<file path="config.mk">
export PLATFORM = ihp-sg13g2
export DESIGN_NAME = mem_access_unit_flat
export DESIGN_NICKNAME = d
export VERILOG_FILES = /design/src/rtl/mem_access_unit_pkg.sv /design/src/rtl/mem_access_unit_if.sv /design/src/rtl/mem_access_unit_load_extract.sv /design/src/rtl/mem_access_unit.sv /design/src/flat_wrapper.sv
export SDC_FILE = /design/constraint.sdc
export NUM_CORES = 1
export LEC_CHECK = 0
export ABC_AREA = 1
export BUFFER_PORTS_ARGS = -buffer_cell sg13g2_buf_2
export CORE_UTILIZATION = 45
export CTS_BUF_LIST = sg13g2_buf_8
export DETAILED_ROUTE_END_ITERATION = 8
export GPL_ROUTABILITY_DRIVEN = 1
export GPL_TIMING_DRIVEN = 0
export PLACE_DENSITY = 0.73
export SLEW_MARGIN = 0
export SYNTH_ARGS = -nofsm -noshare
export SYNTH_HDL_FRONTEND = slang
export SYNTH_SLANG_ARGS = --single-unit
</file>
<file path="constraint.sdc">
create_clock -name clk -period 1.09 [get_ports clk]
set_input_delay 0.218 -clock clk [delete_from_list [all_inputs] [get_ports clk]]
set_output_delay 0.218 -clock clk [all_outputs]
set_load 0.005 [all_outputs]
</file>
<file path="src/rtl/mem_access_unit_pkg.sv">
// Shared types and helpers for the memory access unit: op/size encodings,
// FSM states and per-op decode functions.
package mem_access_unit_pkg;

    typedef enum logic [3:0] {
        MOP_NONE, MOP_LB, MOP_LBU, MOP_LH, MOP_LHU, MOP_LW, MOP_LWU, MOP_LD,
        MOP_SB, MOP_SH, MOP_SW, MOP_SD
    } mem_op_t;

    // Encoded as log2 of the access size in bytes.
    typedef enum logic [1:0] {MSIZE1, MSIZE2, MSIZE4, MSIZE8} msize_t;

    typedef enum logic [1:0] {ST_IDLE, ST_REQ, ST_WAIT, ST_DONE} state_t;

    function automatic msize_t op_size(input mem_op_t op);
        case (op)
            MOP_LH, MOP_LHU, MOP_SH: return MSIZE2;
            MOP_LW, MOP_LWU, MOP_SW: return MSIZE4;
            MOP_LD, MOP_SD:          return MSIZE8;
            default:                 return MSIZE1;
        endcase
    endfunction

    function automatic logic op_is_store(input mem_op_t op);
        return (op == MOP_SB) || (op == MOP_SH) || (op == MOP_SW) || (op == MOP_SD);
    endfunction

    function automatic logic op_is_signed(input mem_op_t op);
        return (op == MOP_LB) || (op == MOP_LH) || (op == MOP_LW) || (op == MOP_LD);
    endfunction

    // Low address bits that must be zero for a naturally aligned access.
    function automatic logic [2:0] size_amask(input msize_t s);
        return 3'((4'd1 << s) - 4'd1);
    endfunction

    // Byte-enable pattern for an access at lane 0.
    function automatic logic [7:0] size_bmask(input msize_t s);
        case (s)
            MSIZE1:  return 8'h01;
            MSIZE2:  return 8'h03;
            MSIZE4:  return 8'h0F;
            default: return 8'hFF;
        endcase
    endfunction

endpackage

</file>
<file path="src/rtl/mem_access_unit_if.sv">
// Data-bus request/response bundle between the memory access unit (master)
// and the memory system (slave).
interface mem_access_unit_if
    import mem_access_unit_pkg::*;
#(
    parameter int DATA_W = 32
);
    logic                dreq_valid;
    logic [31:0]         dreq_addr;
    msize_t              dreq_size;
    logic [DATA_W/8-1:0] dreq_strobe;
    logic [DATA_W-1:0]   dreq_data;
    logic                dresp_addr_ok;
    logic                dresp_data_ok;
    logic [DATA_W-1:0]   dresp_data;

    modport master (
        output dreq_valid, dreq_addr, dreq_size, dreq_strobe, dreq_data,
        input  dresp_addr_ok, dresp_data_ok, dresp_data
    );

    modport slave (
        input  dreq_valid, dreq_addr, dreq_size, dreq_strobe, dreq_data,
        output dresp_addr_ok, dresp_data_ok, dresp_data
    );
endinterface

</file>
<file path="src/rtl/mem_access_unit_load_extract.sv">
// Combinational load-data extraction: picks the addressed byte lane out of
// the raw bus word and sign- or zero-extends it to the full register width.
module load_extract
    import mem_access_unit_pkg::*;
#(
    parameter int DATA_W = 32,
    parameter int LANE_W = $clog2(DATA_W/8)
) (
    input  logic [DATA_W-1:0] raw,
    input  logic [LANE_W-1:0] lane,
    input  mem_op_t           op,
    output logic [DATA_W-1:0] result
);
    logic [DATA_W-1:0] shifted;
    logic [DATA_W-1:0] keep;
    logic              msb;

    // Align the lane to bit 0, keep the access width, fill upper bits with sign or zero.
    always_comb begin
        shifted = raw >> {lane, 3'b000};
        keep    = '1;
        msb     = 1'b0;
        case (op_size(op))
            MSIZE1: begin keep = DATA_W'(8'hFF);         msb = shifted[7];  end
            MSIZE2: begin keep = DATA_W'(16'hFFFF);      msb = shifted[15]; end
            MSIZE4: begin keep = DATA_W'(32'hFFFF_FFFF); msb = shifted[31]; end
            default: ;
        endcase
        result = (shifted & keep) | ((op_is_signed(op) && msb) ? ~keep : '0);
    end
endmodule

</file>
<file path="src/rtl/mem_access_unit.sv">
// Memory pipeline stage: accepts one load/store/pass-through op, runs it over
// the addr_ok/data_ok data bus, and hands the extended result to writeback.
module mem_access_unit
    import mem_access_unit_pkg::*;
#(
    parameter int DATA_W      = 32,
    parameter int TAG_W       = 5,
    parameter bit ALIGN_CHECK = 1'b1
) (
    input  logic              clk,
    input  logic              reset,
    input  logic              in_valid,
    output logic              in_ready,
    input  mem_op_t           in_op,
    input  logic [31:0]       in_addr,
    input  logic [DATA_W-1:0] in_wdata,
    input  logic [TAG_W-1:0]  in_tag,
    output logic              out_valid,
    input  logic              out_ready,
    output logic [DATA_W-1:0] out_data,
    output logic [TAG_W-1:0]  out_tag,
    output logic              out_exc,
    mem_access_unit_if.master bus
);
    localparam int STRB_W = DATA_W / 8;
    localparam int LANE_W = $clog2(STRB_W);

    state_t            state_q, state_d;
    mem_op_t           op_q, op_d;
    logic [31:0]       addr_q, addr_d;
    logic [DATA_W-1:0] wdata_q, wdata_d;
    logic [DATA_W-1:0] data_q, data_d;
    logic [TAG_W-1:0]  tag_q, tag_d;
    logic              exc_q, exc_d;

    mem_op_t           in_op_legal;
    logic [2:0]        in_amask;
    logic              in_misaligned;
    logic [LANE_W-1:0] lane;
    logic [DATA_W-1:0] load_result;

    assign lane = addr_q[LANE_W-1:0];

    load_extract #(.DATA_W(DATA_W), .LANE_W(LANE_W)) u_extract (
        .raw    (bus.dresp_data),
        .lane   (lane),
        .op     (op_q),
        .result (load_result)
    );

    // Decode the incoming op: 64-bit-only ops degrade to pass-through on a 32-bit bus.
    always_comb begin
        in_op_legal = in_op;
        if (DATA_W < 64 && (in_op == MOP_LWU || in_op == MOP_LD || in_op == MOP_SD))
            in_op_legal = MOP_NONE;
        in_amask      = size_amask(op_size(in_op_legal));
        in_misaligned = |(in_addr[2:0] & in_amask);
    end

    // Next-state and datapath capture for the request/response FSM.
    always_comb begin
        state_d = state_q;
        op_d    = op_q;
        addr_d  = addr_q;
        wdata_d = wdata_q;
        data_d  = data_q;
        tag_d   = tag_q;
        exc_d   = exc_q;
        case (state_q)
            ST_IDLE: begin
                if (in_valid) begin
                    op_d    = in_op_legal;
                    wdata_d = in_wdata;
                    tag_d   = in_tag;
                    addr_d  = (in_misaligned && !ALIGN_CHECK) ? (in_addr & ~{29'd0, in_amask})
                                                              : in_addr;
                    exc_d   = 1'b0;
                    data_d  = '0;
                    if (in_op_legal == MOP_NONE) begin
                        data_d  = DATA_W'(in_addr);
                        state_d = ST_DONE;
                    end else if (in_misaligned && ALIGN_CHECK) begin
                        exc_d   = 1'b1;
                        state_d = ST_DONE;
                    end else begin
                        state_d = ST_REQ;
                    end
                end
            end
            ST_REQ: begin
                // A data_ok without addr_ok implies the address was taken too.
                if (bus.dresp_data_ok) begin
                    data_d  = op_is_store(op_q) ? '0 : load_result;
                    state_d = ST_DONE;
                end else if (bus.dresp_addr_ok) begin
                    state_d = ST_WAIT;
                end
            end
            ST_WAIT: begin
                if (bus.dresp_data_ok) begin
                    data_d  = op_is_store(op_q) ? '0 : load_result;
                    state_d = ST_DONE;
                end
            end
            ST_DONE: begin
                if (out_ready) state_d = ST_IDLE;
            end
            default: state_d = ST_IDLE;
        endcase
    end

    // State and captured-op registers.
    always_ff @(posedge clk) begin
        if (reset) begin
            state_q <= ST_IDLE;
            op_q    <= MOP_NONE;
            addr_q  <= '0;
            wdata_q <= '0;
            data_q  <= '0;
            tag_q   <= '0;
            exc_q   <= 1'b0;
        end else begin
            state_q <= state_d;
            op_q    <= op_d;
            addr_q  <= addr_d;
            wdata_q <= wdata_d;
            data_q  <= data_d;
            tag_q   <= tag_d;
            exc_q   <= exc_d;
        end
    end

    assign in_ready  = (state_q == ST_IDLE);
    assign out_valid = (state_q == ST_DONE);
    assign out_data  = data_q;
    assign out_tag   = tag_q;
    assign out_exc   = exc_q;

    // Request fields come straight from the registers so they hold until addr_ok.
    assign bus.dreq_valid  = (state_q == ST_REQ);
    assign bus.dreq_addr   = addr_q;
    assign bus.dreq_size   = op_size(op_q);
    assign bus.dreq_strobe = (state_q == ST_REQ && op_is_store(op_q))
                             ? (STRB_W'(size_bmask(op_size(op_q))) << lane) : '0;
    assign bus.dreq_data   = wdata_q << {lane, 3'b000};
endmodule

</file>
<file path="src/flat_wrapper.sv">
// flat-port wrapper written by rule: the top's interface ports become plain ports
module mem_access_unit_flat import mem_access_unit_pkg::*;
#(
    parameter int DATA_W      = 32,
    parameter int TAG_W       = 5,
    parameter bit ALIGN_CHECK = 1'b1
)
  (clk, reset, in_valid, in_ready, in_op, in_addr, in_wdata, in_tag, out_valid, out_ready, out_data, out_tag, out_exc, bus_dreq_valid, bus_dreq_addr, bus_dreq_size, bus_dreq_strobe, bus_dreq_data, bus_dresp_addr_ok, bus_dresp_data_ok, bus_dresp_data);
  mem_access_unit_if #(.DATA_W(DATA_W)) bus_i ();
  input  logic clk;
  input  logic reset;
  input  logic in_valid;
  output logic in_ready;
  input  mem_op_t in_op;
  input  logic [31:0] in_addr;
  input  logic [DATA_W-1:0] in_wdata;
  input  logic [TAG_W-1:0] in_tag;
  output logic out_valid;
  input  logic out_ready;
  output logic [DATA_W-1:0] out_data;
  output logic [TAG_W-1:0] out_tag;
  output logic out_exc;
  output wire logic [$bits(bus_i.dreq_valid)-1:0] bus_dreq_valid;
  output wire logic [$bits(bus_i.dreq_addr)-1:0] bus_dreq_addr;
  output wire logic [$bits(bus_i.dreq_size)-1:0] bus_dreq_size;
  output wire logic [$bits(bus_i.dreq_strobe)-1:0] bus_dreq_strobe;
  output wire logic [$bits(bus_i.dreq_data)-1:0] bus_dreq_data;
  input wire logic [$bits(bus_i.dresp_addr_ok)-1:0] bus_dresp_addr_ok;
  input wire logic [$bits(bus_i.dresp_data_ok)-1:0] bus_dresp_data_ok;
  input wire logic [$bits(bus_i.dresp_data)-1:0] bus_dresp_data;
  assign bus_dreq_valid = bus_i.dreq_valid;
  assign bus_dreq_addr = bus_i.dreq_addr;
  assign bus_dreq_size = bus_i.dreq_size;
  assign bus_dreq_strobe = bus_i.dreq_strobe;
  assign bus_dreq_data = bus_i.dreq_data;
  assign bus_i.dresp_addr_ok = bus_dresp_addr_ok;
  assign bus_i.dresp_data_ok = bus_dresp_data_ok;
  assign bus_i.dresp_data = bus_dresp_data;
  mem_access_unit #(.DATA_W(DATA_W), .TAG_W(TAG_W), .ALIGN_CHECK(ALIGN_CHECK)) u_core (.clk(clk), .reset(reset), .in_valid(in_valid), .in_ready(in_ready), .in_op(in_op), .in_addr(in_addr), .in_wdata(in_wdata), .in_tag(in_tag), .out_valid(out_valid), .out_ready(out_ready), .out_data(out_data), .out_tag(out_tag), .out_exc(out_exc), .bus(bus_i));
endmodule
</file>
* Yosys cells after proc, flatten, opt, wreduce, memory -nomap -nowiden
Memories as Yosys holds them, arrays and structs flattened. A register that Yosys moved wholly into a read port is not among the register bits. Cells that the tools add are included.
Word-level totals: register bits 108, bits in read-only memories 128, bits of input ports 111, output and inout port bits 111, logic and storage cells 90, memories kept 4
Cells by class: add/subtract/negate cells 1, eq/ne operators 23, shift-type cells 4, multiplexer cells 27, bitwise logic cells 4, reductions and logical operators 20
Memories:
- (name not given) | words 16, width 2, read ports 1, clocked after memory_dff 1, write ports 0, line mem_access_unit_pkg.sv:16 | case (op)
- (name not given) | words 16, width 2, read ports 1, clocked after memory_dff 1, write ports 0, line mem_access_unit_pkg.sv:16
- (name not given) | words 16, width 2, read ports 1, clocked after memory_dff 0, write ports 0, line mem_access_unit_pkg.sv:16
- (name not given) | words 16, width 2, read ports 1, clocked after memory_dff 1, write ports 0, line mem_access_unit_pkg.sv:16
Operators by type and width (number):
- 2-to-1 mux 32 bit | 5
- one-hot mux 32 bit (2 select lines) | 2
- AND 32 bit | 1
- 2-to-1 mux 4 bit | 8
- inverter 32 bit | 1
- OR 32 bit | 1
- << shifter 32 x 5 -> 32 bit | 1
- right shift 32 x 5 -> 32 bit | 1
- == test 4 bit, second input constant | 5
- == test 4 x 3 -> 1 bit, second input constant | 4
- 2-to-1 mux 2 bit | 7
- one-hot mux 4 bit (3 select lines) | 1
- == test 2 bit, second input constant | 4
- logical OR 1 bit | 8
- one-hot mux 2 bit (4 select lines) | 1
- == test 2 x 1 -> 1 bit, second input constant | 3
- zero test 2 bit | 3
- == test 4 x 1 -> 1 bit, second input constant | 1
- == test 4 x 2 -> 1 bit, second input constant | 1
- zero test 4 bit | 1
- inequality test 2 x 1 -> 1 bit, second input constant | 2
- inequality test 2 bit, second input constant | 2
- AND reduction 4 bit | 1
- << shifter 4 x 2 -> 4 bit | 1
- other kinds (12) | 14

* Longest topological paths before layout
Gate-level depths: netlist of run 1. An unclocked memory read counts as a cell.
depth after elaboration 13, depth in mapped cells 11, gate-level depth less buffers 10

* Cells and area by module
From an unflattened synthesis of run 1, not the netlist that was laid out.
Unflattened totals: cell total of the unflattened synthesis 876, area, all modules 12246.3 um2
By module, submodules not included:
- mem_access_unit | times used 1, cells each 716, area each 10891.3 um2, seq. area each 5388.8 um2
- load_extract | times used 1, cells each 160, area each 1355.1 um2, seq. area each 0.0 um2

* Least setup slack after synthesis of run 1
No wires, ideal clock.
path kind input to register, start input in_op[1], end register u_core.data_q[30] (netlist: u_core.out_data[30]), setup time 0.122 ns, data arrival time 0.932 ns, required time 0.968 ns, slack 0.036 ns, cell stages on the path 9, buffers on the path 1, path through inv_1 a21oi_2 nand2_2 o21ai_1 nand2_2 nor2_2 buf_8 a21oi_1 a21oi_2
On the way: longest elaborated chain between the ends 8, elaborated cells on any way between the ends 10, classes of those cells eq/ne (3); mux (4); reduce/logical (3)
RTL lines:
- from (decl) | line flat_wrapper.sv:14 | input mem_op_t in_op;
- == test 4 x 3 -> 1 bit | line mem_access_unit.sv:54 | if (DATA_W < 64 && (in_op == MOP_LWU || in_op == MOP_LD || in_op == MOP_SD))
- logical OR 1 bit (2 in series) | line mem_access_unit.sv:54
- 2-to-1 mux 4 bit (*) | line mem_access_unit.sv:54
- zero test 4 bit (*) | line mem_access_unit.sv:79 | if (in_op_legal == MOP_NONE) begin
- 2-to-1 mux 32 bit (*) | line mem_access_unit.sv:79
- 2-to-1 mux 32 bit (*) | line mem_access_unit.sv:71 | if (in_valid) begin
- one-hot mux 32 bit (2 select lines) (*) | line mem_access_unit.sv:69 | case (state_q)
- to (signal assigned) | line mem_access_unit.sv:127 | data_q <= data_d;
- to (decl) | line mem_access_unit.sv:32 | logic [DATA_W-1:0] data_q, data_d;
Every way passes the cells marked *; elsewhere a longest branch is shown, timed or not. The select of a mux whose other input is x is not followed. A chain may end at the register's enable or synchronous reset.

* Worst setup path after layout of run 1
start register u_core.addr_q[0] (netlist: u_core.bus.dreq_addr[0]), end register u_core.data_q[11] (netlist: u_core.out_data[11])
On the way: longest elaborated chain between the ends 8, elaborated cells on any way between the ends 9, classes of those cells shift (1); mux (5); bitwise (2); reduce/logical (1)
RTL lines:
- from (decl) | line mem_access_unit.sv:30 | logic [31:0] addr_q, addr_d;
- from (signal assigned) | line mem_access_unit.sv:125 | addr_q <= addr_d;
- right shift 32 x 5 -> 32 bit (*) | line mem_access_unit_load_extract.sv:20 | shifted = raw >> {lane, 3'b000};
- one-hot mux 1 bit (3 select lines) | line mem_access_unit_load_extract.sv:23 | case (op_size(op))
- logical AND 1 bit | line mem_access_unit_load_extract.sv:29 | result = (shifted & keep) | ((op_is_signed(op) && msb) ? ~keep : '0);
- 2-to-1 mux 32 bit | line mem_access_unit_load_extract.sv:29
- OR 32 bit (*) | line mem_access_unit_load_extract.sv:29
- 2-to-1 mux 32 bit (*) | line mem_access_unit.sv:93, mem_access_unit.sv:101
- 2-to-1 mux 32 bit (*) | line mem_access_unit.sv:92, mem_access_unit.sv:100
- one-hot mux 32 bit (2 select lines) (*) | line mem_access_unit.sv:69
Marks and branches as above.

==> results of run 1 <==
==> cell usage after synthesis, drive strengths merged <==
master,number
buf,61
nor3,4
nor2b,2
nand2b,4
o21ai,159
a21oi,155
dfrbpq,110
xor2,1
a221oi,1
tiehi,1
nor2,34
and2,3
nand2,117
a22oi,27
inv,103
nand3,18
==> metal layers <==
metal / GRT usage [%] / part of all wire [%] / up-vias
Metal1: - / - / 3651
Metal2: 31.1 / 51 / 3356
Metal3: 18.6 / 42 / 331
Metal4: 0.797 / 7.1 / 2
Metal5: 0 / 0.011 / -
==> metrics by stage <==
| step | hold slack [ps] | area, sq um | setup WS (ps) | setup TNS [ps] | instances |
|---|---|---|---|---|---|
| after global routing | 98.2 | 18200 | -405 | -26270 | 1294 |
| after CTS | 103 | 17000 | -268 | -12260 | 1267 |
| after detailed placement | 279 | 14700 | -595 | -49780 | 1188 |
| after floorplan | 266 | 12300 | 35.7 | 0 | 909 |
| after global placement | 276 | 14300 | -304 | -25100 | 1130 |
| final | 117 | 18200 | -325 | -18090 | 1294 |
==> cell families after synthesis <==
kind of cell / after synthesis
flops: 110
compound gates: 342
buf+inv: 164
xor+xnor: 1
other cells: 1
simple gates: 182
==> flip-flops by register name, indices dropped and copies added (netlist names) <==
name / count
u_core.out_data: 32
u_core.out_exc: 1
u_core.bus.dreq_addr: 32
u_core.wdata_q: 32
bus_dreq_size: 2
u_core.out_tag: 5
u_core.op_q: 4
u_core.state_q: 2
==> final cells by class <==
type,count,area (sq um)
clock buffers,17,401
fillers,1102,6500
tie cells,110,798
inverters,103,608
flip-flops and latches,110,5400
plain buffers,54,1220
multi-input cells,525,5160
repair buffers,373,4620
clock inverters,2,10.9
==> power groups by stage <==
stage	Sequential, mW	Combinational (mW)	Clock, mW
6_report	7.60	9.34	2.12
5_1_grt	7.68	9.96	2.29
4_1_cts	7.58	7.85	2.14
3_5_place_dp	7.61	5.86	0
3_3_place_gp	7.56	5.50	0
2_1_floorplan	7.55	3.25	0
==> path summary, 6_finish.rpt <==
check | startpoint | endpoint | cells past startpoint
worst max-delay path | u_core.bus.dreq_addr[0] | u_core.out_data[11] | 12
worst max register to register | u_core.bus.dreq_addr[0] | u_core.out_data[11] | 12
worst min register to register | u_core.bus.dreq_addr[16] | u_core.bus.dreq_addr[16] | 2
worst min-delay path | reset | u_core.state_q[0] | 2
==> repair_timing <==
action	CTS	global route
setup endpoints to repair	137	124
gates resized for setup	207	110
setup buffers	66	32
pin swaps	45	47
==> metrics.txt, run 1 <==
Port Buf Inserts=~220; Final period util=130%; post-layout min period=1410 ps; Worst setup SP type=flip-flop; path type of the worst setup path=flip-flop to flip-flop; clk slew on worst S/H paths=around 30 ps; 1st-iter DRT viols=about 540; Die W=just under 200 um; first-pass GRT wire length=around 53000 um; vias per std cell=5.67; area of the mapped netlist=between 10000 and 15000 sq um; Worst Path Max Fanout=8; sequential share of power=around 40%; Hold Fails Final Rpt=0; CP max stage delay=~230 ps; largest area contributor in the netlist=dfrbpq_1; Rows=around 40; clk sinks=110; failing checks=max-fanout violations, negative setup slack; leading cell type in the layout, fill and taps excluded=buf_2; htree depth=4; Final setup viols=120; diode count=0; final setup margin=-325 ps; total CTS buffers=17; Syn Area/Cell=approximately 14 sq um; number of max-fanout violations in the final report=1; Hold Path Class=primary input to flip-flop; sequential area share after synthesis=around 47%; largest net degree at the start of global routing=17; worst path cell trace=buf_8, buf_8, o21ai_1, buf_1, nand3_1, nand3_1, buf_1, nand3_1, buf_8, nand2_2, nand2_2, a21oi_2; final RePlAce weighted congestion=0.573; die area=roughly 38000 sq um; Routed Antenna Nets=0; Cells after Synth=800; CP arrival=about 1500 ps; Worst-Margin Slew=around 240 ps; CP required=roughly 1200 ps; Hold-fix buffers, CTS=0; clock power share=between 10% and 20%; initial core utilization=a little under half; Ys Warns=1; commonest cells after routing, fill and taps aside=250 x buf_2, 159 x o21ai_1, 110 x tiehi; Critical-path top delay cell=dfrbpq_2; post-synthesis compound-gate area fraction=29.6%; routed wl Metal3=15500 um; root buffer cell=buf_8; synth top area cells=dfrbpq_1 47%, o21ai_1 13%, a21oi_1 8.6%, nand2_1 6.9%, a21oi_2 5.8%; # Taps=0; fmax=between 0.7 and 0.8 GHz; Tot Pwr=about 19 mW; die height=~200 um; Wirelength per Cell=~29 um; final net count=1405; Internal=roughly 13 mW; XOR/XNOR share of the synthesized area=0.126%; DRT Pass-1 Iters=4; post-synth top area share=46.8%; Final Core Density=73.7%; clock buffer depth=2; mux cell area share after synthesis=0%; fraction of final layout cells sized beyond drive strength 1=approximately 39%; crit path buf inv count=5; Netlist cell types=26; GRT overflow=0; sw power=a little under 6 mW; R2R Setup Slk=-320 ps; I/O pin count=~220; Combinational Power Share=49.0%; Sw Share=a little under a third; total DRC errors in the routed layout=0; post-route clock skew=3.64 ps; post-synthesis simple-gate area fraction=12.5%; Worst-Skew Late Latency=between 200 and 250 ps; total number of vias=approximately 7300; CP delay by family, top=buffers and inverters; RSZ-0062 raised after global routing=true; status=finished with violations; Max Cap Violations=0; initial antenna violation count=0; Leak=roughly 580 nW; PD cells=about 1000 nW/um^2; vias in the first global route=about 7100; Max VDD drop=between 15000 and 20000 uV; Slew Limit Fails=0; Tot GR Track Use=about an eighth; Seq cells post-synth=110; Rel. slew slack=about nine tenths; main combinational cell family by area after synthesis=compound AO/OA/AOI/OAI gates; TritonCTS clock tree=done; Core ar.=24700 sq um; post-DP HPWL=around 28000 um; crit end category=flip-flop; WL Metal2=18900 um; Routed WL=between 30000 and 40000 um; routed wl Metal4=about 2600 um; Area Growth Syn to Fin=58.0%
Note: power is estimated with default switching activity, not from simulation.
==> inputs of run 2 (changes only) <==
--- a/config.mk
+++ b/config.mk
@@ -12,8 +12,9 @@
 export DETAILED_ROUTE_END_ITERATION = 8
 export GPL_ROUTABILITY_DRIVEN = 1
 export GPL_TIMING_DRIVEN = 0
-export PLACE_DENSITY = 0.73
+export PLACE_DENSITY = 0.69
 export SLEW_MARGIN = 0
 export SYNTH_ARGS = -nofsm -noshare
 export SYNTH_HDL_FRONTEND = slang
+export SYNTH_HIERARCHICAL = 1
 export SYNTH_SLANG_ARGS = --single-unit
==> constraint.sdc (replaced) <==
create_clock -name clk -period 1.8 [get_ports clk]
set_input_delay 0.36 -clock clk [delete_from_list [all_inputs] [get_ports clk]]
set_output_delay 0.36 -clock clk [all_outputs]
set_load 0.005 [all_outputs]
==> metrics.txt, run 2 <==
I/O pin count=222 (unchanged); Tot GR Track Use=12.0% (was 12.2%); busiest grt layer=Metal2 (unchanged); CP most frequent cell=nand2_1; 1st-iter DRT viols=476 (was 537); htree depth=4 (unchanged); Rows=43 (was 41); clk sinks=110 (unchanged); final RePlAce weighted congestion=0.569 (was 0.573); post-route cell area=16000 sq um (was 18200 sq um); die height=200 um (was 195 um); dpl cell area=15500 sq um (was 14700 sq um); Hold Path Sink=u_core/state_q[1] (was u_core.state_q[0]); Area Growth Syn to Fin=30.8% (was 58.0%); Final Non-Filler Cells=1296 (was 1294); Final setup viols=0 (was 120); Slew Limit Fails=0 (unchanged); path type of the worst setup path=flip-flop to flip-flop (unchanged); Final period util=94.1% (was 130%); top-count cell post-synth=o21ai_1 (unchanged); Ys Warns=5 (was 1); Crit Reg-Reg Endpoint=u_core/out_data[26] (was u_core.out_data[11]); sequential area share after synthesis=44.0% (was 46.8%); Placed Cells=1273 (was 1188); Register Area=5390 sq um (was 5400 sq um); leading cell type in the layout, fill and taps excluded=buf_2 (unchanged); PD cells=496 nW/um^2 (was 1050 nW/um^2); CP max stage delay=210 ps (was 230 ps); Hold Path Class=primary input to flip-flop (unchanged); Cells on Worst Hold Path=2 (unchanged); Syn Area/Cell=14.0 sq um (was 14.4 sq um); status=finished with violations (unchanged); Seq cells post-synth=110 (unchanged); area of the mapped netlist=12200 sq um (was 11500 sq um); fmax=0.591 GHz (was 0.707 GHz); top_reg_cell synth=dfrbpq_1 (unchanged); R2R depth=16 (was 12); number of max-fanout violations in the final report=1 (unchanged); Routed WL=36500 um (was 37000 um); R2R Setup Slk=110 ps (was -320 ps); commonest cells after routing, fill and taps aside=240 x buf_2, 129 x o21ai_1, 128 x a21oi_1 (was 250 x buf_2, 159 x o21ai_1, 110 x tiehi); post-route clock skew=4.66 ps (was 3.64 ps); die area=40000 sq um (was 38000 sq um); vias per std cell=5.66 (was 5.67); WL Metal2=17800 um (was 18900 um); largest area contributor in the netlist=dfrbpq_1 (unchanged); routed wl Metal3=16900 um (was 15500 um); Core ar.=26800 sq um (was 24700 sq um); Max VDD drop=5600 uV (was 15800 uV); Rel. slew slack=88.8% (was 90.2%); vias in the first global route=7446 (was 7144); total number of vias=7339 (was 7340); first-pass GRT wire length=53000 um (was 52500 um); Cells after Synth=876 (was 800); clock buffer depth=2 (unchanged); post-synth top area share=44.0% (was 46.8%); Worst-Margin Slew=280 ps (was 245 ps); crit path buf inv count=4 (was 5); synth top area cells=dfrbpq_1 44%, o21ai_1 9.6%, a21oi_1 9.5%, nand2_1 5.8%, nand3_1 5.6% (was dfrbpq_1 47%, o21ai_1 13%, a21oi_1 8.6%, nand2_1 6.9%, a21oi_2 5.8%); post-DP HPWL=31100 um (was 28100 um); Netlist cell types=26 (unchanged); total CTS buffers=17 (unchanged); synth cell count leaders=129 x o21ai_1, 128 x a21oi_1, 110 x dfrbpq_1 (was 159 x o21ai_1, 110 x dfrbpq_1, 110 x nand2_1); Crit Reg-Reg Startpoint=u_core/bus.dreq_addr[0] (was u_core.bus.dreq_addr[0]); Port Buf Inserts=220 (was 221); crit end category=flip-flop (unchanged); # Taps=0 (unchanged); diode count=0 (unchanged); Metal2 Usage GRT=28.3% (was 31.1%); CP startpoint=u_core/bus.dreq_addr[0] (was u_core.bus.dreq_addr[0]); post-layout min period=1690 ps (was 1410 ps); Die W=200 um (was 195 um); Fill cells=1557 (was 1102); GRT overflow=0 (unchanged); clk slew on worst S/H paths=30 ps (about the same); failing checks=max-fanout violations (was max-fanout violations, negative setup slack); Min Hold Slack=249 ps (was 117 ps); fraction of final layout cells sized beyond drive strength 1=27.4% (was 39.1%); Worst setup SP type=flip-flop (unchanged); area occupied by multi-input gates=5440 sq um (was 5160 sq um); Leak=747 nW (was 581 nW); largest net degree at the start of global routing=17 (unchanged); Worst-Skew Late Latency=240 ps (about the same); TritonCTS clock tree=done (unchanged); initial core utilization=45.8% (was 46.6%); grt Metal3 use=20.1% (was 18.6%); worst path cell trace=buf_2, buf_4, nand2_1, nand2_1, nand2_1, nand2_1, nand3_1, nand3_1, nand2_2, buf_8, buf_2, nand2_1, nand3_1, a21oi_2, a21oi_2, nor2_2 (was buf_8, buf_8, o21ai_1, buf_1, nand3_1, nand3_1, buf_1, nand3_1, buf_8, nand2_2, nand2_2, a21oi_2); routed wl Metal4=1640 um (was 2640 um); CP delay by family, top=simple AND/OR/NAND/NOR gates (was buffers and inverters); Critical-path top delay cell=dfrbpq_2 (unchanged); Worst Path Max Fanout=8 (unchanged); setup TNS=0 ps (was -18090 ps); root buffer cell=buf_8 (unchanged); final net count=1407 (was 1405); Hold Fails Final Rpt=0 (unchanged); CP required=1910 ps (was 1200 ps); Wirelength per Cell=28.1 um (was 28.6 um); Metal4 Use GR=0.221% (was 0.797%); hold path startpoint=reset (unchanged); CP arrival=1810 ps (was 1530 ps); Max Cap Violations=0 (unchanged); DRT Pass-1 Iters=5 (was 4); Routed Antenna Nets=0 (unchanged); RSZ-0062 raised after global routing=true (unchanged); total DRC errors in the routed layout=0 (unchanged); initial antenna violation count=0 (unchanged)
## run 2: cells by family after synthesis
| family | share of synthesized area [%] |
|---|---|
| buf+inv | 11.5 |
| simple gates | 18.0 |
| compound gates | 26.3 |
| xor+xnor | 0.119 |
| flops | 44.0 |
| other cells | 0.0593 |
## run 2: worst max path at each step
stage | slack [ps] | end | cells after the start
6_report | 110 | u_core/out_data[26] | 16
4_1_cts | 5 | u_core/out_data[24] | 16
5_1_grt | -40 | bus_dreq_data[19] | 7
3_5_place_dp | -180 | u_core/out_exc | 10
3_3_place_gp | 220 | u_core/out_data[26] | 14
2_1_floorplan | 510 | u_core/out_data[24] | 12
## run 2: per-stage QoR
stage | setup WS, ps | power, mW | util [%]
2_1_floorplan | 509 | 5.50 | -
3_3_place_gp | 224 | 6.46 | 56.2
3_5_place_dp | -184 | 6.66 | 58.0
4_1_cts | 4.65 | 7.95 | 59.6
5_1_grt | -36.7 | 8.35 | 59.9
6_report | 107 | 7.95 | 59.9
## run 2: area by class of cell
| class | instances | area share (%) |
|---|---|---|
| clock inverters | 2 | 0.0679 |
| plain buffers | 71 | 5.06 |
| flip-flops and latches | 110 | 33.7 |
| inverters | 105 | 3.73 |
| repair buffers | 292 | 16.0 |
| multi-input cells | 589 | 34.0 |
| tie cells | 110 | 4.98 |
| clock buffers | 17 | 2.50 |
## run 2: power by group
part | total (mW) | internal [mW] | switching, mW
sequential | 4.04 | 3.88 | 0.163
clock | 1.28 | 0.693 | 0.584
combinational | 2.63 | 1.06 | 1.57
## run 2: what timing repair did
item                       4_1_cts  5_1_grt
gates resized for setup          7       13
hold buffers                     0        0
setup buffers                    0        4
setup endpoints to repair       45       42
gates cloned                     0        0
## run 2: per-layer routing
layer / part of all wire, % / vias to the layer above
Metal5: 0.12 / -
Metal4: 4.5 / 4
Metal1: - / 3745
Metal2: 49 / 3321
Metal3: 46 / 269
